## config.mk

```make
export PLATFORM = asap7
export DESIGN_NAME = instruction_fetch
export DESIGN_NICKNAME = d
export VERILOG_FILES = /design/src/rtl/fetch_pkg.sv /design/src/rtl/fetch_line_buffer.sv /design/src/rtl/instruction_fetch.sv
export SDC_FILE = /design/constraint.sdc
export NUM_CORES = 1
export LEC_CHECK = 0
export ABC_CLOCK_PERIOD_IN_PS = 780
export BUFFER_PORTS_ARGS = -buffer_cell BUFx2_ASAP7_75t_R
export CAP_MARGIN = 20
export CORE_MARGIN = 3
export CORE_UTILIZATION = 55
export CORNER = TC
export CTS_BUF_LIST = BUFx16f_ASAP7_75t_R
export DETAILED_ROUTE_END_ITERATION = 8
export PLACE_DENSITY = 0.81
export SYNTH_ARGS = -nofsm -noshare
export SYNTH_HDL_FRONTEND = slang
export SYNTH_SLANG_ARGS = --single-unit
```

## constraint.sdc

```tcl
# times in ps, capacitances in fF
create_clock -name clk -period 780 [get_ports clk]
set_input_delay 39 -clock clk [delete_from_list [all_inputs] [get_ports clk]]
set_output_delay 39 -clock clk [all_outputs]
set_load 2 [all_outputs]
```

## src/rtl/fetch_pkg.sv

```systemverilog
// Shared definitions for the instruction fetch stage: FSM states, line and
// instruction geometry, the halt word, and a helper to select a line half.
package fetch_pkg;

  localparam int unsigned INSN_BYTES = 4;
  localparam int unsigned LINE_BYTES = 8;
  localparam int unsigned INSN_W     = 32;
  localparam int unsigned LINE_W     = 64;

  localparam logic [INSN_W-1:0] NOP_HALT_WORD = 32'h0;

  typedef enum logic [2:0] {
    REQ,
    WAIT,
    DRAIN,
    FLUSH,
    HALT
  } state_e;

  // Half 0 is the word at the line address, half 1 the word at +4.
  function automatic logic [INSN_W-1:0] line_half(input logic [LINE_W-1:0] line,
                                                  input logic              hi);
    return hi ? line[LINE_W-1:INSN_W] : line[INSN_W-1:0];
  endfunction

endpackage

```

## src/rtl/fetch_line_buffer.sv

```systemverilog
// One fetched 64-bit line plus a per-half valid mask.
// Ports:
//   clk, reset      clock, synchronous active-high reset
//   load_i          capture load_data_i; load_hi_only_i marks only half 1 valid
//   pop_i           clear the half selected by pop_hi_i
//   clear_i         drop both halves (highest priority)
//   line_o, mask_o  stored line and half-valid mask (bit 0 = low half)
module fetch_line_buffer
  import fetch_pkg::*;
(
  input  logic              clk,
  input  logic              reset,
  input  logic              load_i,
  input  logic [LINE_W-1:0] load_data_i,
  input  logic              load_hi_only_i,
  input  logic              pop_i,
  input  logic              pop_hi_i,
  input  logic              clear_i,
  output logic [LINE_W-1:0] line_o,
  output logic [1:0]        mask_o
);

  logic [LINE_W-1:0] line_q, line_d;
  logic [1:0]        mask_q, mask_d;

  // Next line/mask: clear beats load beats pop.
  always_comb begin
    line_d = line_q;
    mask_d = mask_q;
    if (clear_i) begin
      mask_d = 2'b00;
    end else if (load_i) begin
      line_d = load_data_i;
      mask_d = load_hi_only_i ? 2'b10 : 2'b11;
    end else if (pop_i) begin
      mask_d = mask_q & (pop_hi_i ? 2'b01 : 2'b10);
    end
  end

  always_ff @(posedge clk) begin
    if (reset) begin
      line_q <= '0;
      mask_q <= '0;
    end else begin
      line_q <= line_d;
      mask_q <= mask_d;
    end
  end

  assign line_o = line_q;
  assign mask_o = mask_q;

endmodule

```

## src/rtl/instruction_fetch.sv

```systemverilog
// Fetch stage: issues aligned 64-bit line reads, splits each line into two
// 32-bit instructions and hands them to the decoder with their PC.
// Ports:
//   clk, reset                      clock, synchronous active-high reset
//   rd_req_valid/ready/addr         line read request (one outstanding max)
//   rd_resp_valid/data              line read response
//   ir_valid/ready, ir, ir_pc       instruction to decoder
//   redirect_valid, redirect_pc     taken jump/branch target
//   halted                          all-zero word consumed, fetch stopped
module instruction_fetch
  import fetch_pkg::*;
#(
  parameter int unsigned        ADDR_W   = 64,
  parameter logic [ADDR_W-1:0]  ENTRY_PC = '0
) (
  input  logic              clk,
  input  logic              reset,
  output logic              rd_req_valid,
  input  logic              rd_req_ready,
  output logic [ADDR_W-1:0] rd_req_addr,
  input  logic              rd_resp_valid,
  input  logic [LINE_W-1:0] rd_resp_data,
  output logic              ir_valid,
  input  logic              ir_ready,
  output logic [INSN_W-1:0] ir,
  output logic [ADDR_W-1:0] ir_pc,
  input  logic              redirect_valid,
  input  logic [ADDR_W-1:0] redirect_pc,
  output logic              halted
);

  state_e            state_q, state_d;
  logic [ADDR_W-1:0] pc_q, pc_d;
  logic              rd_req_valid_q;
  logic [ADDR_W-1:0] rd_req_addr_q;
  logic              ir_valid_q, ir_valid_d;
  logic [INSN_W-1:0] ir_q, ir_d;
  logic [ADDR_W-1:0] ir_pc_q, ir_pc_d;
  logic              halted_q, halted_d;

  logic              buf_load, buf_pop, buf_clear;
  logic [LINE_W-1:0] buf_line;
  logic [1:0]        buf_mask;
  logic              req_fire, ir_fire;

  fetch_line_buffer u_line_buffer (
    .clk            (clk),
    .reset          (reset),
    .load_i         (buf_load),
    .load_data_i    (rd_resp_data),
    .load_hi_only_i (pc_q[2]),
    .pop_i          (buf_pop),
    .pop_hi_i       (pc_q[2]),
    .clear_i        (buf_clear),
    .line_o         (buf_line),
    .mask_o         (buf_mask)
  );

  // rd_req_valid_q is only ever set while in REQ.
  assign req_fire = rd_req_valid_q && rd_req_ready;
  assign ir_fire  = ir_valid_q && ir_ready;

  // Next-state, pc and registered-output next values.
  always_comb begin
    state_d    = state_q;
    pc_d       = pc_q;
    ir_valid_d = ir_valid_q;
    ir_d       = ir_q;
    ir_pc_d    = ir_pc_q;
    halted_d   = halted_q;
    buf_load   = 1'b0;
    buf_pop    = 1'b0;
    buf_clear  = 1'b0;

    case (state_q)
      REQ: begin
        if (req_fire) state_d = WAIT;
      end
      WAIT: begin
        if (rd_resp_valid) begin
          buf_load   = 1'b1;
          state_d    = DRAIN;
          ir_valid_d = 1'b1;
          ir_d       = line_half(rd_resp_data, pc_q[2]);
          ir_pc_d    = pc_q;
        end
      end
      DRAIN: begin
        if (ir_fire) begin
          buf_pop = 1'b1;
          pc_d    = pc_q + ADDR_W'(INSN_BYTES);
          if (ir_q == NOP_HALT_WORD) begin
            state_d    = HALT;
            halted_d   = 1'b1;
            ir_valid_d = 1'b0;
          end else if ((buf_mask & (pc_q[2] ? 2'b01 : 2'b10)) != 2'b00) begin
            // Only the high half can remain after popping the low one.
            ir_d    = line_half(buf_line, ~pc_q[2]);
            ir_pc_d = pc_q + ADDR_W'(INSN_BYTES);
          end else begin
            state_d    = REQ;
            ir_valid_d = 1'b0;
          end
        end
      end
      FLUSH: begin
        if (rd_resp_valid) state_d = REQ;
      end
      HALT: begin
      end
      default: state_d = REQ;
    endcase

    // Redirect overrides everything; an accepted request whose response is
    // still pending (including one accepted this cycle) must be swallowed.
    if (redirect_valid) begin
      pc_d       = redirect_pc & ~ADDR_W'(INSN_BYTES - 1);
      buf_clear  = 1'b1;
      halted_d   = 1'b0;
      ir_valid_d = 1'b0;
      if (((state_q == WAIT || state_q == FLUSH) && !rd_resp_valid) || req_fire) begin
        state_d = FLUSH;
      end else begin
        state_d = REQ;
      end
    end
  end

  always_ff @(posedge clk) begin
    if (reset) begin
      state_q        <= REQ;
      pc_q           <= ENTRY_PC;
      rd_req_valid_q <= 1'b0;
      rd_req_addr_q  <= '0;
      ir_valid_q     <= 1'b0;
      ir_q           <= '0;
      ir_pc_q        <= '0;
      halted_q       <= 1'b0;
    end else begin
      state_q        <= state_d;
      pc_q           <= pc_d;
      rd_req_valid_q <= (state_d == REQ);
      rd_req_addr_q  <= pc_d & ~ADDR_W'(LINE_BYTES - 1);
      ir_valid_q     <= ir_valid_d;
      ir_q           <= ir_d;
      ir_pc_q        <= ir_pc_d;
      halted_q       <= halted_d;
    end
  end

  assign rd_req_valid = rd_req_valid_q;
  assign rd_req_addr  = rd_req_addr_q;
  assign ir_valid     = ir_valid_q;
  assign ir           = ir_q;
  assign ir_pc        = ir_pc_q;
  assign halted       = halted_q;

endmodule

```

## asap7_excerpts/config.mk

```make
# Some lines of asap7/config.mk
# A value set with ?= is a default, which the design's own settings replace.
export DONT_USE_CELLS          = *x1p*_ASAP7* *xp*_ASAP7*
export DONT_USE_CELLS          += SDF* ICG*
export MIN_ROUTING_LAYER       ?= M2
export MIN_CLK_ROUTING_LAYER   ?= M4
export MAX_ROUTING_LAYER       ?= M7
```

## asap7_excerpts/tech.lef

```lef
# Some lines of asap7/lef/asap7_tech_1x_201209.lef
LAYER M2
  TYPE ROUTING ;
  DIRECTION HORIZONTAL ;
  WIDTH 0.018 ;
  PITCH 0.045 0.036 ;
END M2
LAYER M3
  TYPE ROUTING ;
  DIRECTION VERTICAL ;
  PITCH 0.036 ;
  WIDTH 0.018 ;
END M3
LAYER M4
  TYPE ROUTING ;
  DIRECTION HORIZONTAL ;
  PITCH 0.048 ;
  WIDTH 0.024 ;
END M4
LAYER M5
  TYPE ROUTING ;
  DIRECTION VERTICAL ;
  PITCH 0.048 ;
  WIDTH 0.024 ;
END M5
LAYER M6
  TYPE ROUTING ;
  DIRECTION HORIZONTAL ;
  PITCH 0.064 ;
  WIDTH 0.032 ;
END M6
LAYER M7
  TYPE ROUTING ;
  DIRECTION VERTICAL ;
  PITCH 0.064 ;
  WIDTH 0.032 ;
  TYPE ROUTING ;
  DIRECTION VERTICAL ;
END M7
# Some lines of asap7/lef/asap7sc7p5t_28_R_1x_220121a.lef
SITE asap7sc7p5t
  CLASS CORE ;
  SIZE 0.054 BY 0.270 ;
END asap7sc7p5t
```

## asap7_excerpts/setRC.tcl

```tcl
# Some lines of asap7/setRC.tcl
# Resistance in kohm and capacitance in fF, per um of wire. Final timing uses extracted values instead.
set_layer_rc -layer M2 -resistance 4.62311E-02 -capacitance 1.84542E-01
set_layer_rc -layer M3 -resistance 3.63251E-02 -capacitance 1.53955E-01
set_layer_rc -layer M4 -resistance 2.03083E-02 -capacitance 1.89434E-01
set_layer_rc -layer M5 -resistance 1.93005E-02 -capacitance 1.71593E-01
set_layer_rc -layer M6 -resistance 1.18619E-02 -capacitance 1.76146E-01
set_layer_rc -layer M7 -resistance 1.25311E-02 -capacitance 1.47030E-01
set_wire_rc -signal -resistance 3.23151E-02 -capacitance 1.73323E-01
set_wire_rc -clock -resistance 5.13971E-02 -capacitance 1.44549E-01
```

## asap7_excerpts/cells.lib

```liberty
/* Parts of the Liberty data used for synthesis and timing (excerpt, values as in the source). It
   holds, for a selection of cell families, the type with the most total area after synthesis (run
   1). It also covers part of the worst setup path after synthesis (run 1). Some of that path's arcs
   have their delay table, with only the index points near the path's slews and loads. Where several
   tables fit an arc's edges, the slowest sets its delay; tables that set no delay on this path are
   left out. Units and nominal conditions, the same in each file, are given once. Everything else is
   left out. */
/* asap7/lib/NLDM/asap7sc7p5t_AO_RVT_TT_nldm_211120.lib.gz */
library (asap7sc7p5t_AO_RVT_TT_nldm_211120) {
  delay_model : table_lookup;
  capacitive_load_unit (1,ff);
  leakage_power_unit : "1pW";
  time_unit : "1ps";
  voltage_unit : "1V";
  input_threshold_pct_fall : 50;
  input_threshold_pct_rise : 50;
  nom_temperature : 25;
  nom_voltage : 0.7;
  output_threshold_pct_fall : 50;
  output_threshold_pct_rise : 50;
  slew_lower_threshold_pct_fall : 10;
  slew_lower_threshold_pct_rise : 10;
  slew_upper_threshold_pct_fall : 90;
  slew_upper_threshold_pct_rise : 90;
  operating_conditions (PVT_0P7V_25C) {
    process : 1;
    temperature : 25;
    voltage : 0.7;
  }
  lu_table_template (delay_template_7x7_x1) {
    variable_1 : input_net_transition;
    variable_2 : total_output_net_capacitance;
  }
  cell (AO221x1_ASAP7_75t_R) {
    area : 0.1458;
    pin (Y) {
      direction : output;
      function : "(A1 * A2) + (B1 * B2) + (C)";
      max_capacitance : 46.08;
      timing () {
        related_pin : "B1";
        timing_sense : positive_unate;
        timing_type : combinational;
        when : "(A1 * !A2 * B2 * !C)";
        cell_fall (delay_template_7x7_x1) {
          index_1 ("20, 40");
          index_2 ("0.72, 1.44");
          values ( \
            "30.8034, 34.3809", \
            "36.5942, 40.2273" \
          );
        }
      }
    }
    pin (A1) {
      direction : input;
      capacitance : 0.47191;
    }
    pin (A2) {
      direction : input;
      capacitance : 0.437606;
    }
    pin (B1) {
      direction : input;
      capacitance : 0.517836;
    }
    pin (B2) {
      direction : input;
      capacitance : 0.484954;
    }
    pin (C) {
      direction : input;
      capacitance : 0.481658;
    }
  }
  cell (AOI211x1_ASAP7_75t_R) {
    area : 0.17496;
    pin (Y) {
      direction : output;
      function : "(!A1 * !B * !C) + (!A2 * !B * !C)";
      max_capacitance : 46.08;
      timing () {
        related_pin : "B";
        timing_sense : negative_unate;
        timing_type : combinational;
        when : "(!A1 * A2 * !C)";
        cell_rise (delay_template_7x7_x1) {
          index_1 ("5, 10, 20");
          index_2 ("0.72, 1.44, 2.88");
          values ( \
            "12.9564, 17.1978, 25.5818", \
            "14.2052, 18.4741, 26.8964", \
            "16.6929, 21.0094, 29.4314" \
          );
        }
      }
    }
    pin (A1) {
      direction : input;
      capacitance : 0.821352;
    }
    pin (A2) {
      direction : input;
      capacitance : 0.905058;
    }
    pin (B) {
      direction : input;
      capacitance : 0.880672;
    }
    pin (C) {
      direction : input;
      capacitance : 0.96419;
    }
  }
}
/* asap7/lib/NLDM/asap7sc7p5t_INVBUF_RVT_TT_nldm_220122.lib.gz */
library (asap7sc7p5t_INVBUF_RVT_TT_nldm_211120) {
  lu_table_template (delay_template_7x7_x1) {
    variable_1 : input_net_transition;
    variable_2 : total_output_net_capacitance;
  }
  cell (BUFx2_ASAP7_75t_R) {
    area : 0.0729;
    leakage_power () {
      value : 136.426;
    }
    pin (Y) {
      direction : output;
      function : "A";
      max_capacitance : 92.16;
    }
    pin (A) {
      direction : input;
      capacitance : 0.534279;
    }
  }
  cell (BUFx3_ASAP7_75t_R) {
    area : 0.08748;
    pin (Y) {
      direction : output;
      function : "A";
      max_capacitance : 92.16;
      timing () {
        related_pin : "A";
        timing_sense : positive_unate;
        timing_type : combinational;
        cell_fall (delay_template_7x7_x1) {
          index_1 ("10, 20");
          index_2 ("2.88, 5.76, 11.52");
          values ( \
            "20.5664, 24.3236, 30.9962", \
            "24.2364, 27.9728, 34.4761" \
          );
        }
      }
    }
    pin (A) {
      direction : input;
      capacitance : 0.62959;
    }
  }
}
/* asap7/lib/NLDM/asap7sc7p5t_OA_RVT_TT_nldm_211120.lib.gz */
library (asap7sc7p5t_OA_RVT_TT_nldm_211120) {
  lu_table_template (delay_template_7x7_x1) {
    variable_1 : input_net_transition;
    variable_2 : total_output_net_capacitance;
  }
  cell (OA211x2_ASAP7_75t_R) {
    area : 0.11664;
    leakage_power () {
      value : 158.446;
    }
    pin (Y) {
      direction : output;
      function : "(A1 * B * C) + (A2 * B * C)";
      max_capacitance : 92.16;
      timing () {
        related_pin : "C";
        timing_sense : positive_unate;
        timing_type : combinational;
        when : "(A1 * A2 * B)";
        cell_fall (delay_template_7x7_x1) {
          index_1 ("10, 20");
          index_2 ("1.44, 2.88");
          values ( \
            "38.6479, 42.7264", \
            "42.104, 46.1781" \
          );
        }
      }
    }
    pin (A1) {
      direction : input;
      capacitance : 0.488092;
    }
    pin (A2) {
      direction : input;
      capacitance : 0.516908;
    }
    pin (B) {
      direction : input;
      capacitance : 0.393812;
    }
    pin (C) {
      direction : input;
      capacitance : 0.404454;
    }
  }
}
/* asap7/lib/NLDM/asap7sc7p5t_SEQ_RVT_TT_nldm_220123.lib */
library (asap7sc7p5t_SEQ_RVT_TT_nldm_220123) {
  lu_table_template (delay_template_7x7) {
    variable_1 : input_net_transition;
    variable_2 : total_output_net_capacitance;
  }
  cell (DFFHQNx1_ASAP7_75t_R) {
    area : 0.2916;
    leakage_power () {
      value : 229.737;
    }
    pin (QN) {
      direction : output;
      function : "IQN";
      max_capacitance : 46.08;
      timing () {
        related_pin : "CLK";
        timing_sense : non_unate;
        timing_type : rising_edge;
        cell_fall (delay_template_7x7) {
          index_1 ("5, 10");
          index_2 ("2.88, 5.76, 11.52");
          values ( \
            "58.9449, 71.3712, 92.0028", \
            "60.6831, 73.1098, 93.7363" \
          );
        }
      }
    }
    pin (CLK) {
      direction : input;
      capacitance : 0.474736;
    }
    pin (D) {
      direction : input;
      capacitance : 0.558822;
    }
    ff (IQN,IQNN) {
      clocked_on : "CLK";
      next_state : "!D";
    }
  }
}
/* asap7/lib/NLDM/asap7sc7p5t_SIMPLE_RVT_TT_nldm_211120.lib.gz */
library (asap7sc7p5t_SIMPLE_RVT_TT_nldm_211120) {
  lu_table_template (delay_template_7x7_x1) {
    variable_1 : input_net_transition;
    variable_2 : total_output_net_capacitance;
  }
  cell (NAND2x1_ASAP7_75t_R) {
    area : 0.08748;
    leakage_power () {
      value : 91.2355;
    }
    pin (Y) {
      direction : output;
      function : "(!A) + (!B)";
      max_capacitance : 46.08;
    }
    pin (A) {
      direction : input;
      capacitance : 0.990183;
    }
    pin (B) {
      direction : input;
      capacitance : 0.990331;
    }
  }
  cell (OR3x1_ASAP7_75t_R) {
    area : 0.08748;
    pin (Y) {
      direction : output;
      function : "(A) + (B) + (C)";
      max_capacitance : 46.08;
      timing () {
        related_pin : "C";
        timing_sense : positive_unate;
        timing_type : combinational;
        cell_fall (delay_template_7x7_x1) {
          index_1 ("10, 20, 40, 80");
          index_2 ("0.72, 1.44");
          values ( \
            "29.074, 32.6708", \
            "31.1625, 34.7543", \
            "34.8504, 38.4776", \
            "40.131, 43.9123" \
          );
        }
      }
    }
    pin (A) {
      direction : input;
      capacitance : 0.591509;
    }
    pin (B) {
      direction : input;
      capacitance : 0.553062;
    }
    pin (C) {
      direction : input;
      capacitance : 0.553348;
    }
  }
  cell (OR5x1_ASAP7_75t_R) {
    area : 0.11664;
    pin (Y) {
      direction : output;
      function : "(A) + (B) + (C) + (D) + (E)";
      max_capacitance : 46.08;
      timing () {
        related_pin : "D";
        timing_sense : positive_unate;
        timing_type : combinational;
        cell_fall (delay_template_7x7_x1) {
          index_1 ("40, 80, 160");
          index_2 ("0.72, 1.44");
          values ( \
            "51.3961, 55.9351", \
            "56.8545, 61.5112", \
            "64.6444, 69.4907" \
          );
        }
      }
    }
    pin (A) {
      direction : input;
      capacitance : 0.516661;
    }
    pin (B) {
      direction : input;
      capacitance : 0.469667;
    }
    pin (C) {
      direction : input;
      capacitance : 0.468006;
    }
    pin (D) {
      direction : input;
      capacitance : 0.468636;
    }
    pin (E) {
      direction : input;
      capacitance : 0.505944;
    }
  }
}
```

Word-level counts from Yosys, hierarchy flattened --
Cells that the tools add are included.
Storage, ports and cells: flip-flop bits (word level) 235, latch bits 0, memory bits (writable) 0, memory bits (read-only) 0, input bits 134, memories 0
Operators by class: add/sub/neg operators 1, multiply operators 0, divide/modulo/power cells 0, $lt $le $gt $ge 0, equal/unequal tests 9, shift-type cells 0, mux-type cells 38, bitwise logic cells 2, reductions and logical operators 22
Operators with widths (count):
- $mux W64 | 7
- $mux W32 | 6
- $pmux W64 S2 | 1
- $add A64 B3 Y64 const B | 1
- $pmux W32 S2 | 1
- $logic_not A32 Y1 | 1
- $mux W3 | 7
- $pmux W3 S5 | 1
- $mux W1 | 10
- $reduce_bool A2 Y1 | 5
- $mux W2 | 4
- $ne A2 B2 Y1 const B | 4
- $eq A3 B2 Y1 const B | 2
- $logic_not A3 Y1 | 2
- $reduce_and A2 Y1 | 3
- $reduce_and A5 Y1 | 1
- $reduce_and A4 Y1 | 1
- $reduce_or A2 Y1 | 2
- $eq A3 B1 Y1 const B | 1
- $eq A3 B3 Y1 const B | 1
- $logic_and A1 B1 Y1 | 3
- $ne A3 B3 Y1 const B | 1
- $reduce_and A3 Y1 | 1
- $and A2 B2 Y2 | 1
- other kinds (4) | 5

Longest topological paths before layout --
Gate-level depths: netlist (run 1).
word-level depth 9, gate-level depth with buffers 10

Modules after synthesis --
Synthesis (run 1) repeated with hierarchy kept, for this count alone.
Unflattened totals: cells, all modules 1695, area total of the unflattened synthesis 196.961 um^2
By module, submodules not included:
- instruction_fetch | times used 1, cells an instance 1399, area each 158.470 um^2
- fetch_line_buffer | times used 1, cells an instance 296, area each 38.491 um^2

Worst setup path before layout (run 1) --
Ideal clock, no wire load.
kind flip-flop to flip-flop, start point register pc_q[5], end point register ir_pc_q[46] (netlist: ir_pc[46]), library setup time 20.3 ps, arrival time 380.9 ps, path slack 378.8 ps, stages on the path, launching flop included 10, cell sequence DFFHQNx1 -> OR5x1 -> BUFx3 -> OR4x1 -> OR3x1 -> BUFx6f -> OR5x1 -> AO221x1 -> OA211x2 -> AOI211x1
Between the ends: cells in the longest elaborated chain, start to end 5
Ends and longest elaborated chain:
- from (decl) | RTL line instruction_fetch.sv:33 | logic [ADDR_W-1:0] pc_q, pc_d;
- from (signal assigned) | RTL line instruction_fetch.sv:141 | pc_q <= pc_d;
- $add A64 B3 Y64 | RTL line instruction_fetch.sv:99 | ir_pc_d = pc_q + ADDR_W'(INSN_BYTES);
- $mux W64 | RTL line instruction_fetch.sv:96 | end else if ((buf_mask & (pc_q[2] ? 2'b01 : 2'b10)) != 2'b00) begin
- $mux W64 | RTL line instruction_fetch.sv:92 | if (ir_q == NOP_HALT_WORD) begin
- $mux W64 | RTL line instruction_fetch.sv:89 | if (ir_fire) begin
- $pmux W64 S2 | RTL line instruction_fetch.sv:75 | case (state_q)
- to (signal assigned) | RTL line instruction_fetch.sv:146 | ir_pc_q <= ir_pc_d;
- to (decl) | RTL line instruction_fetch.sv:38 | logic [ADDR_W-1:0] ir_pc_q, ir_pc_d;
No other way between the ends. The select of a mux whose other input is x is not followed. A chain may end at the register's enable or synchronous reset.

Worst setup path after layout (run 1) --
start point register pc_q[5], end point register ir_pc_q[61] (netlist: ir_pc[61])
Same word-level chain as after synthesis.

Use of the excerpt's cells after synthesis (run 1) --
Cells by type:
- DFFHQNx1 | count 228, total area 66.485 um^2
- OA211x2 | count 191, total area 22.278 um^2
- NAND2x1 | count 181, total area 15.834 um^2
- BUFx2 | count 129, total area 9.404 um^2
- OR3x1 | count 90, total area 7.873 um^2
- AOI211x1 | count 20, total area 3.499 um^2
- OR5x1 | count 9, total area 1.050 um^2
- AO221x1 | count 4, total area 0.583 um^2
- BUFx3 | count 3, total area 0.262 um^2
- other types (25) | count 660, total area 59.034 um^2
- total | count 1515, total area 186.303 um^2

Cell delays on the worst setup path before layout (run 1) --
Ideal clock, no wire load.
Launch: kind flip-flop to flip-flop, launch clock arrival 0.0 ps
Arcs:
- DFFHQNx1 | timing arc CLK to QN, edge in and out rise to fall, input slew 0.0 ps, output load 3.88 fF, arc delay 61.5 ps, arrival at the output 61.5 ps
- OR5x1 | timing arc D to Y, edge in and out fall to fall, input slew 41.3 ps, output load 0.63 fF, arc delay 51.0 ps, arrival at the output 112.5 ps
- BUFx3 | timing arc A to Y, edge in and out fall to fall, input slew 15.6 ps, output load 4.74 fF, arc delay 25.0 ps, arrival at the output 137.6 ps
- OR4x1 | timing arc C to Y, edge in and out fall to fall, input slew 15.3 ps, output load 3.42 fF, arc delay 50.9 ps, arrival at the output 188.4 ps
- OR3x1 | timing arc C to Y, edge in and out fall to fall, input slew 32.6 ps, output load 1.20 fF, arc delay 35.9 ps, arrival at the output 224.3 ps
- BUFx6f | timing arc A to Y, edge in and out fall to fall, input slew 15.7 ps, output load 5.43 fF, arc delay 21.7 ps, arrival at the output 246.0 ps
- OR5x1 | timing arc B to Y, edge in and out fall to fall, input slew 10.9 ps, output load 2.54 fF, arc delay 51.6 ps, arrival at the output 297.6 ps
- AO221x1 | timing arc B1 to Y, edge in and out fall to fall, input slew 29.3 ps, output load 0.40 fF, arc delay 31.9 ps, arrival at the output 329.5 ps
- OA211x2 | timing arc C to Y, edge in and out fall to fall, input slew 10.5 ps, output load 0.88 fF, arc delay 37.2 ps, arrival at the output 366.7 ps
- AOI211x1 | timing arc B to Y, edge in and out fall to rise, input slew 13.7 ps, output load 0.56 fF, arc delay 14.2 ps, arrival at the output 380.9 ps
At the end point: arrival time 380.9 ps, required time 759.7 ps, path slack 378.8 ps

==> results of run 1 <==
-- repair_timing --
action                    CTS  global route
setup buffers               0             0
hold endpoints to repair   87             0
hold buffers               87             0
-- routing by layer --
| layer | vias to the layer above | GRT usage, % | share of wire, % |
|---|---|---|---|
| M7 | - | 0 | 0 |
| M6 | 0 | 0 | 0 |
| M5 | 2 | 3.60 | 6.4 |
| M4 | 215 | 4.67 | 15 |
| M3 | 1159 | 19.1 | 45 |
| M2 | 8204 | 22.0 | 34 |
| M1 | 5747 | - | - |
-- how the worst min path moves through the flow --
| stage | start | to | slack (ps) | cells after the start |
|---|---|---|---|---|
| after global placement | halted | halted | 53 | 1 |
| after global routing | rd_resp_data[44] | u_line_buffer.line_o[44] | 0.2 | 2 |
| after detailed placement | halted | halted | 55 | 1 |
| after floorplan | redirect_pc[14] | pc_q[14] | 46 | 2 |
| after CTS | rd_resp_data[15] | u_line_buffer.line_o[15] | 0.1 | 2 |
| final | rd_resp_data[15] | u_line_buffer.line_o[15] | 2 | 2 |
-- cell families after synthesis --
kind of cell,after synthesis,share of synthesized area [%]
buffers and inverters,306,9.38
AND/OR/NAND/NOR,474,23.0
flip-flops,228,35.7
AO/OA/AOI/OAI,456,27.5
other,1,0.0235
XOR/XNOR,50,4.37
-- power groups by stage --
stage                     registers (mW)  clock network (mW)  logic, mW
after CTS                          0.380               0.276      0.141
after detailed placement           0.391                   0      0.133
final                              0.380               0.275      0.141
after floorplan                    0.387                   0      0.101
after global routing               0.380               0.286      0.148
after global placement             0.390                   0      0.132
-- area by class of cell --
class                           count  area [sq um]
Fill cell                        1733           116
Clock inverter                     11          1.12
Sequential cell                   228          66.5
Inverter                          172          7.57
Tie cell                            5         0.219
Clock buffer                       15          4.81
Tap cell                          134          3.91
Timing Repair Buffer              392          29.5
Multi-Input combinational cell    980           102
-- per-stage QoR --
stage               power, mW  instances  utilization (%)
detailed placement      0.523       1823             61.2
CTS                     0.797       1936             64.9
global route            0.814       1937             65.0
global placement        0.522       1823             61.2
finish                  0.796       1937             65.0
floorplan               0.488       1519                -
-- registers in the layout, indices dropped and copies added, names as in the netlist --
signal	cells
ir	32
rd_req_valid	1
u_line_buffer.mask_o	2
halted	1
pc_q	62
ir_pc	62
u_line_buffer.line_o	64
state_q	3
ir_valid	1
-- cell usage in the layout, fill, tap and decap left out, drive strengths merged, types with 9 or more instances in the layout --
cell / instances
AND2: 44
AND3: 24
AO21: 93
AO32: 12
AOI21: 39
AOI211: 20
BUF: 407
DFFHQN: 228
INV: 182
NAND2: 181
NOR2: 40
OA21: 65
OA211: 191
OAI21: 23
OR2: 30
OR3: 90
OR4: 40
OR5: 9
XNOR2: 49
==> flow_summary.json, run 1 <==
{
  "tightest_slew_ps": 377,
  "fin_setup_tns_ps": 0,
  "crit_end": "ir_pc[61]",
  "fmax_ghz": 1.87,
  "dr_wl_m4_microns": 780,
  "first_global_vias": 13600,
  "p_seq_share_pct": 47.7,
  "drv_slew": 75,
  "fp-row-count": 67,
  "maxCapViolCount": 0,
  "cp_cell_sequence": "OR5x1, OR4x1, OR3x1, OR3x1, OR4x1, XNOR2x1, AO22x2",
  "wirelength_mm": 5.27,
  "wl_m2_mm": 1.80,
  "syn_area_per_cell_sq_um": 0.123,
  "power_frac_clock_pct": 34.6,
  "overflow": 0,
  "num-nets-final": 1928,
  "arrival_ps": 596,
  "cts_tree": "built",
  "vias": 15300,
  "ir_drop_uv": 1660,
  "startpoint_type": "register",
  "worstSetupEndpointType": "register",
  "cp_num_buf_inv": 0,
  "yosysWarnings": 1,
  "yosysMostFrequentCell": "DFFHQNx1",
  "async_flop_share_pct": 0,
  "path_depth": 7,
  "synth_top_area_share_pct": 35.7,
  "clock_path_buffers": 3,
  "outcome": "finished, violations left",
  "worst_clock_skew_ps": 8.23,
  "ys_ff_latch": 228,
  "clock_sinks": 228,
  "r2r_start": "pc_q[5]",
  "min_path_type": "input pin to register",
  "worstPathMaxFanout": 18,
  "cp_data_required_time_ps": 842,
  "post-route-period-util_pct": 68.4,
  "wl_m3_mm": 2.35,
  "synthDistinctLibCells": 34,
  "final_hold_viol_count": 0,
  "reg2reg_slack_ps": 246,
  "io_pins": 297,
  "fin_area_sq_um": 216,
  "place_congestion": 0.576,
  "setup_viol": 0,
  "dieArea_sq_um": 596,
  "die_y_microns": 24.4,
  "cts_root_buf": "BUFx16f",
  "crit_slowest_cell": "OR3x1",
  "grt_max_degree": 129,
  "worstSetupPathType": "register to register",
  "setup_ws_ps": 246,
  "switchingPower_mw": 0.220,
  "cp-startpoint": "pc_q[5]",
  "combPwrFrac_pct": 17.7,
  "cts-buffers-inserted": 15,
  "yosys-top-cells-count": "DFFHQNx1, OA211x2, NAND2x1, INVx1, BUFx2",
  "p_int_mw": 0.576,
  "critical_path.max_stage_delay_ps": 94,
  "rsz0062_at_grt": "false",
  "violations": "slew limit",
  "grt_usage_pct": 10.1,
  "clock_latency_ps": 72,
  "yosysSeqAreaShare_pct": 35.7,
  "leakage_nw": 201,
  "core_area_sq_um": 332,
  "area_growth_pct": 15.9,
  "cts-htree-levels": 1,
  "syn_inst": 1515,
  "route.detailed.drc": 0,
  "firstDrtPassIters": 4,
  "post_drt_wl_per_cell_microns": 2.72,
  "post_cts_resized": 0,
  "dpl_cell_area_sq_um": 203,
  "io_buffers": 289,
  "syn_area_sq_um": 186,
  "antenna_left": 0,
  "place_ws_ps": 261,
  "path_clk_slew_ps": 17,
  "initial_core_util_pct": 56.1,
  "period_minus_slack_ps": 534,
  "die_x_microns": 24.4,
  "post_route_cells_drive_above_1_share_pct": 43.9,
  "swShare_pct": 27.6,
  "drtIter0Drc": 429,
  "yosys.area.top_type": "DFFHQNx1",
  "power.density_nw_per_um2": 3690,
  "vias_per_cell": 7.91,
  "synth_area_leaders": "DFFHQNx1, OA211x2, NAND2x1",
  "rr_worst_depth": 7,
  "dp_hpwl_mm": 3.76,
  "whs_ps": 2.12,
  "crit_family": "simple AND/OR/NAND/NOR gates",
  "relSlewSlack_pct": -17.8,
  "r2r_end": "ir_pc[61]",
  "grt_pass1_wl_mm": 7.73,
  "ys_dominant_reg_cell": "DFFHQNx1",
  "n_antenna_cell": 0
}
Note: power is estimated with default switching activity, not from simulation.
==> inputs of run 2 (changes only) <==
--- a/config.mk
+++ b/config.mk
@@ -5,15 +5,15 @@
 export SDC_FILE = /design/constraint.sdc
 export NUM_CORES = 1
 export LEC_CHECK = 0
-export ABC_CLOCK_PERIOD_IN_PS = 780
+export ABC_CLOCK_PERIOD_IN_PS = 455
 export BUFFER_PORTS_ARGS = -buffer_cell BUFx2_ASAP7_75t_R
 export CAP_MARGIN = 20
 export CORE_MARGIN = 3
-export CORE_UTILIZATION = 55
+export CORE_UTILIZATION = 51
 export CORNER = TC
 export CTS_BUF_LIST = BUFx16f_ASAP7_75t_R
 export DETAILED_ROUTE_END_ITERATION = 8
-export PLACE_DENSITY = 0.81
+export PLACE_DENSITY = 0.79
 export SYNTH_ARGS = -nofsm -noshare
 export SYNTH_HDL_FRONTEND = slang
 export SYNTH_SLANG_ARGS = --single-unit
==> constraint.sdc (replaced) <==
# times in ps, capacitances in fF
create_clock -name clk -period 455 [get_ports clk]
set_input_delay 22.75 -clock clk [delete_from_list [all_inputs] [get_ports clk]]
set_output_delay 22.75 -clock clk [all_outputs]
set_load 2 [all_outputs]
==> run 2 against run 1 <==
Compared with the run above:
- the flow now finishes without violations
- setup slack got worse by 220 ps
- via count up 1.7%
- maximum frequency increased by 24%
- die area increased by 5.9%
- cell count increased by 3.3%
==> flow_summary.json, run 2 (synthesized netlist as in run 1, its figures left out) <==
{
  "outcome": "completed",
  "clock_latency_ps": 68,
  "period_minus_slack_ps": 430,
  "min_path_type": "input pin to register",
  "clock_path_buffers": 3,
  "dieArea_sq_um": 631,
  "io_pins": 297,
  "cp_data_required_time_ps": 516,
  "post-route-period-util_pct": 94.4,
  "vias_per_cell": 7.79,
  "rr_worst_depth": 7,
  "grt_usage_pct": 9.66,
  "core_area_sq_um": 355,
  "grt_pass1_wl_mm": 7.91,
  "hold_end": "pc_q[32]",
  "whs_ps": 4.84,
  "rsz0062_at_grt": "false",
  "drtIter0Drc": 485,
  "post_route_cells_drive_above_1_share_pct": 45.7,
  "r2r_start": "pc_q[13]",
  "io_buffers": 289,
  "path_clk_slew_ps": 15,
  "worstSetupPathType": "register to register",
  "cts_tree": "built",
  "cts-buffers-inserted": 15,
  "crit_top_cell": "OR3x1",
  "grt_max_degree": 134,
  "ir_drop_uv": 3110,
  "final_hold_viol_count": 0,
  "place_congestion": 0.596,
  "startpoint_type": "register",
  "setup_viol": 0,
  "largest_reg_flops": 64,
  "setup_ws_ps": 25.3,
  "cts-htree-levels": 1,
  "place_ws_ps": 32.9,
  "worstPathMaxFanout": 10,
  "multi_input_area_sq_um": 102,
  "die_x_microns": 25.1,
  "route.detailed.drc": 0,
  "fin_setup_tns_ps": 0,
  "leakage_nw": 208,
  "critical_path.max_stage_delay_ps": 71,
  "power.density_nw_per_um2": 6200,
  "tightest_slew_ps": 245,
  "hold_start": "redirect_pc[32]",
  "crit_family": "simple AND/OR/NAND/NOR gates",
  "clock_sinks": 228,
  "wirelength_mm": 5.37,
  "fp-row-count": 69,
  "first_global_vias": 13900,
  "vias": 15600,
  "mostFrequentLayoutCells": "BUFx2, DFFHQNx1, OA211x2",
  "worstSetupEndpointType": "register",
  "die_y_microns": 25.1,
  "relSlewSlack_pct": 23.5,
  "cp_cell_sequence": "OR3x1, OR5x1, OR3x1, OR3x1, OR4x1, XNOR2x1, AO22x2",
  "reg2reg_slack_ps": 25,
  "antenna_left": 0,
  "maxCapViolCount": 0,
  "fmax_ghz": 2.33,
  "cp_num_buf_inv": 0,
  "arrival_ps": 491,
  "n_antenna_cell": 0,
  "area_growth_pct": 18.6,
  "drv_slew": 0,
  "initial_core_util_pct": 52.5,
  "fillCellCount": 1833,
  "post_drt_wl_per_cell_microns": 2.68,
  "register_area_sq_um": 66.5,
  "firstDrtPassIters": 4,
  "cts_root_buf": "BUFx16f",
  "crit_slowest_cell": "OR3x1",
  "final_common_cell": "BUFx2",
  "min_path_cells": 4,
  "overflow": 0,
  "worst_clock_skew_ps": 5.73,
  "dp_hpwl_mm": 3.88,
  "cp-startpoint": "pc_q[13]",
  "num-nets-final": 1991,
  "r2r_end": "ir_pc[61]"
}
[run 2: changes by cell type in the layout (fill, tap and decap cells not counted), sizes merged]
cell	change
INV	-3
CKINVDC	-1
BUF	+64
[run 2: metal layers]
metal	GRT usage, %	routed length, microns
M7	0	0
M6	0	0
M5	4.28	406
M4	4.07	763
M3	18.0	2350
M2	21.0	1860
[run 2: worst max-delay path by stage]
stage / cells after the start / slack [ps] / to
detailed placement: 7 / 33 / ir_pc[61]
global route: 7 / 21 / ir_pc[62]
finish: 7 / 25 / ir_pc[61]
floorplan: 9 / 54 / ir_pc[46]
global placement: 7 / 36 / ir_pc[61]
CTS: 7 / 31 / ir_pc[61]
[run 2: metrics by stage]
stage          power (mW)  cells  area, sq um  util [%]
5_1_grt              1.40   2001          221      62.2
3_5_place_dp        0.901   1845          205      57.8
4_1_cts              1.37   2000          221      62.1
3_3_place_gp        0.899   1845          205      57.8
2_1_floorplan       0.837   1519          186         -
6_report             1.37   2001          221      62.2
[run 2: power by group]
group	switching, mW	internal [mW]
Combinational	0.125	0.129
Sequential	0.0222	0.627
Clock	0.218	0.249
[run 2: area by class of cell]
type | count | share of cell area [%]
timing repair buffer | 455 | 15.7
sequential | 228 | 30.1
tap | 138 | 1.82
inverter | 172 | 3.43
clock buffer | 16 | 2.32
multi-input combinational | 980 | 46.3
tie | 5 | 0.0989
clock inverter | 7 | 0.231
[run 2: repair_timing]
action | CTS | global route
gates resized for setup | 0 | 0
hold buffers | 132 | 0
endpoints found under the setup margin | 0 | 0
setup buffers | 0 | 0
hold endpoints to repair | 115 | 0
[run 2: worst register-to-register path, delay by kind of cell, from the launching register on]
family | cells | stage delay, ps
AOI/OAI and AO/OA | 1 | 27
xor gates and xnor gates | 1 | 23
DFF | 1 | 67
and+or+nand+nor | 5 | 307
==> inputs of run 3 (changes only) <==
--- a/config.mk
+++ b/config.mk
@@ -9,11 +9,10 @@
 export BUFFER_PORTS_ARGS = -buffer_cell BUFx2_ASAP7_75t_R
 export CAP_MARGIN = 20
 export CORE_MARGIN = 3
-export CORE_UTILIZATION = 51
+export CORE_UTILIZATION = 35
 export CORNER = TC
 export CTS_BUF_LIST = BUFx16f_ASAP7_75t_R
 export DETAILED_ROUTE_END_ITERATION = 8
-export PLACE_DENSITY = 0.79
 export SYNTH_ARGS = -nofsm -noshare
 export SYNTH_HDL_FRONTEND = slang
 export SYNTH_SLANG_ARGS = --single-unit
==> run 3 against run 2 <==
Compared with the run above:
- cell count increased by 3.6%
- via count increased by 0.71%
- flip-flop and latch count unchanged
- non-clock buffer count increased by 42
- register-to-register slack got worse by 44 ps
- setup slack got worse by 44 ps
- sequential power about the same
- the run now ends with slew limit, setup timing unresolved
- critical path depth unchanged
- sequential share of layout area decreased by 0.51 points
==> flow_summary.json, run 3 (synthesized netlist as in run 1, its figures left out) <==
{
  "setup_viol": 17,
  "drv_slew": 52,
  "hold_end": "pc_q[46]",
  "busiest_layer": "M2",
  "mostFrequentLayoutCells": "BUFx2, DFFHQNx1, OA211x2",
  "clock_sinks": 228,
  "firstDrtPassIters": 4,
  "die_x_microns": 29.1,
  "initial_core_util_pct": 35.7,
  "overflow": 0,
  "final_cells": 2073,
  "place_congestion": 0.571,
  "worstSetupPathType": "register to register",
  "cts_tree": "built",
  "grt_max_degree": 151,
  "grt_usage_pct": 7.94,
  "dp_cells": 1874,
  "relSlewSlack_pct": -7.08,
  "rr_worst_depth": 7,
  "die_y_microns": 29.1,
  "core_area_sq_um": 522,
  "post_route_cells_drive_above_1_share_pct": 46.9,
  "gr-usage-m2_pct": 17.8,
  "io_pins": 297,
  "post-route-period-util_pct": 104,
  "drtIter0Drc": 388,
  "crit_slowest_cell": "OA211x2",
  "final_common_cell": "BUFx2",
  "arrival_ps": 522,
  "fillCellCount": 2606,
  "cts-htree-levels": 1,
  "n_antenna_cell": 0,
  "use_m4_pct": 4.20,
  "route.detailed.drc": 0,
  "dr_wl_m4_microns": 824,
  "clock_latency_ps": 71,
  "crit_family": "compound AO/OA/AOI/OAI gates",
  "grt_use_m3_pct": 14.3,
  "violations": "slew limit, setup timing",
  "wl_m3_mm": 2.51,
  "min_path_cells": 3,
  "post-cts-setup-buffer-count": 0,
  "outcome": "finished, violations left",
  "maxCapViolCount": 0,
  "cts_root_buf": "BUFx16f",
  "io_buffers": 289,
  "cts-buffers-inserted": 15,
  "worstSetupEndpointType": "register",
  "clock_path_buffers": 3,
  "reg2reg_slack_ps": -18,
  "fp-row-count": 84,
  "place_ws_ps": 37.4,
  "period_minus_slack_ps": 473,
  "critical_path.max_stage_delay_ps": 90,
  "worst_clock_skew_ps": 7.26,
  "first_global_vias": 13900,
  "tightest_slew_ps": 343,
  "area_growth_pct": 20.7,
  "leakage_nw": 211,
  "num-nets-final": 2033,
  "cp-startpoint": "state_q[0]",
  "r2r_end": "ir[0]",
  "startpoint_type": "register",
  "cp_cell_sequence": "INVx1, OR3x1, BUFx24, BUFx24, OA211x2, OR3x1, AOI21x1",
  "largest_reg_flops": 64,
  "cp_num_buf_inv": 3,
  "post_drt_wl_per_cell_microns": 2.84,
  "grt_pass1_wl_mm": 8.55,
  "wirelength_mm": 5.89,
  "vias": 15700,
  "fmax_ghz": 2.11,
  "setup_ws_ps": -18.2,
  "dp_hpwl_mm": 4.22,
  "path_clk_slew_ps": 16,
  "worstPathMaxFanout": 115,
  "ir_drop_uv": 2300,
  "cp_data_required_time_ps": 504,
  "antenna_left": 0,
  "dieArea_sq_um": 845,
  "rsz0062_at_grt": "false",
  "min_path_type": "input pin to register",
  "power.density_nw_per_um2": 6090,
  "r2r_start": "state_q[0]",
  "wl_m2_mm": 2.23,
  "final_hold_viol_count": 0,
  "hold_start": "redirect_pc[46]",
  "vias_per_cell": 7.57
}
## run 3: changes by cell type in the layout (fill, tap and decap cells not counted), sizes merged
cell  previous run  this run
INV            179       180
BUF            471       512
## run 3: repair_timing
item,CTS,global route
resized for setup,0,0
hold endpoints to repair,116,3
hold buffers,172,3
endpoints found under the setup margin,0,0
## run 3: routing by layer
| layer | vias to the layer above | part of all wire, % |
|---|---|---|
| M7 | - | 0 |
| M6 | 0 | 0 |
| M5 | 2 | 5.5 |
| M4 | 183 | 14 |
| M3 | 1035 | 43 |
| M2 | 8533 | 38 |
| M1 | 5946 | - |
## run 3: final cells by class
type                    count  area [sq um]  area share [%]
multi-input cells         980           102            45.5
flip-flops and latches    228          66.5            29.6
repair buffers            497          38.1            16.9
inverters                 172          7.58            3.37
well taps                 168          4.90            2.18
clock buffers              15          4.81            2.14
clock inverters             8         0.510           0.227
tie cells                   5         0.219          0.0973
## run 3: where the power goes
group          internal (mW)  switching, mW
combinational          0.135          0.129
sequential             0.626         0.0225
clock                  0.234          0.223
total                  0.995          0.374
## run 3: worst max path at each step
stage,end,slack [ps],cells after the start
after floorplan,ir_pc[46],54,9
after global placement,ir_pc[61],37,7
after detailed placement,ir_pc[61],37,7
after CTS,ir_pc[61],35,7
after global routing,ir_pc[61],21,7
final,ir[0],-18,7
## run 3: worst reg2reg max path: stages (launching register included)
cell      delay [ps]
DFFHQNx1          65
INVx1             24
OR3x1             42
BUFx24            36
BUFx24            43
OA211x2          197
OR3x1             34
AOI21x1           13
## run 3: stage by stage
step / TNS [ps] / hold WS, ps / area [sq um] / power (mW) / util [%]
2_1_floorplan: 0 / 29.5 / 186 / 0.837 / -
3_3_place_gp: 0 / 49.4 / 206 / 0.903 / 39.6
3_5_place_dp: 0 / 49.8 / 206 / 0.904 / 39.6
4_1_cts: 0 / 0.0486 / 224 / 1.38 / 43.0
5_1_grt: 0 / 0.391 / 225 / 1.41 / 43.1
6_report: -184 / 4.37 / 225 / 1.37 / 43.1
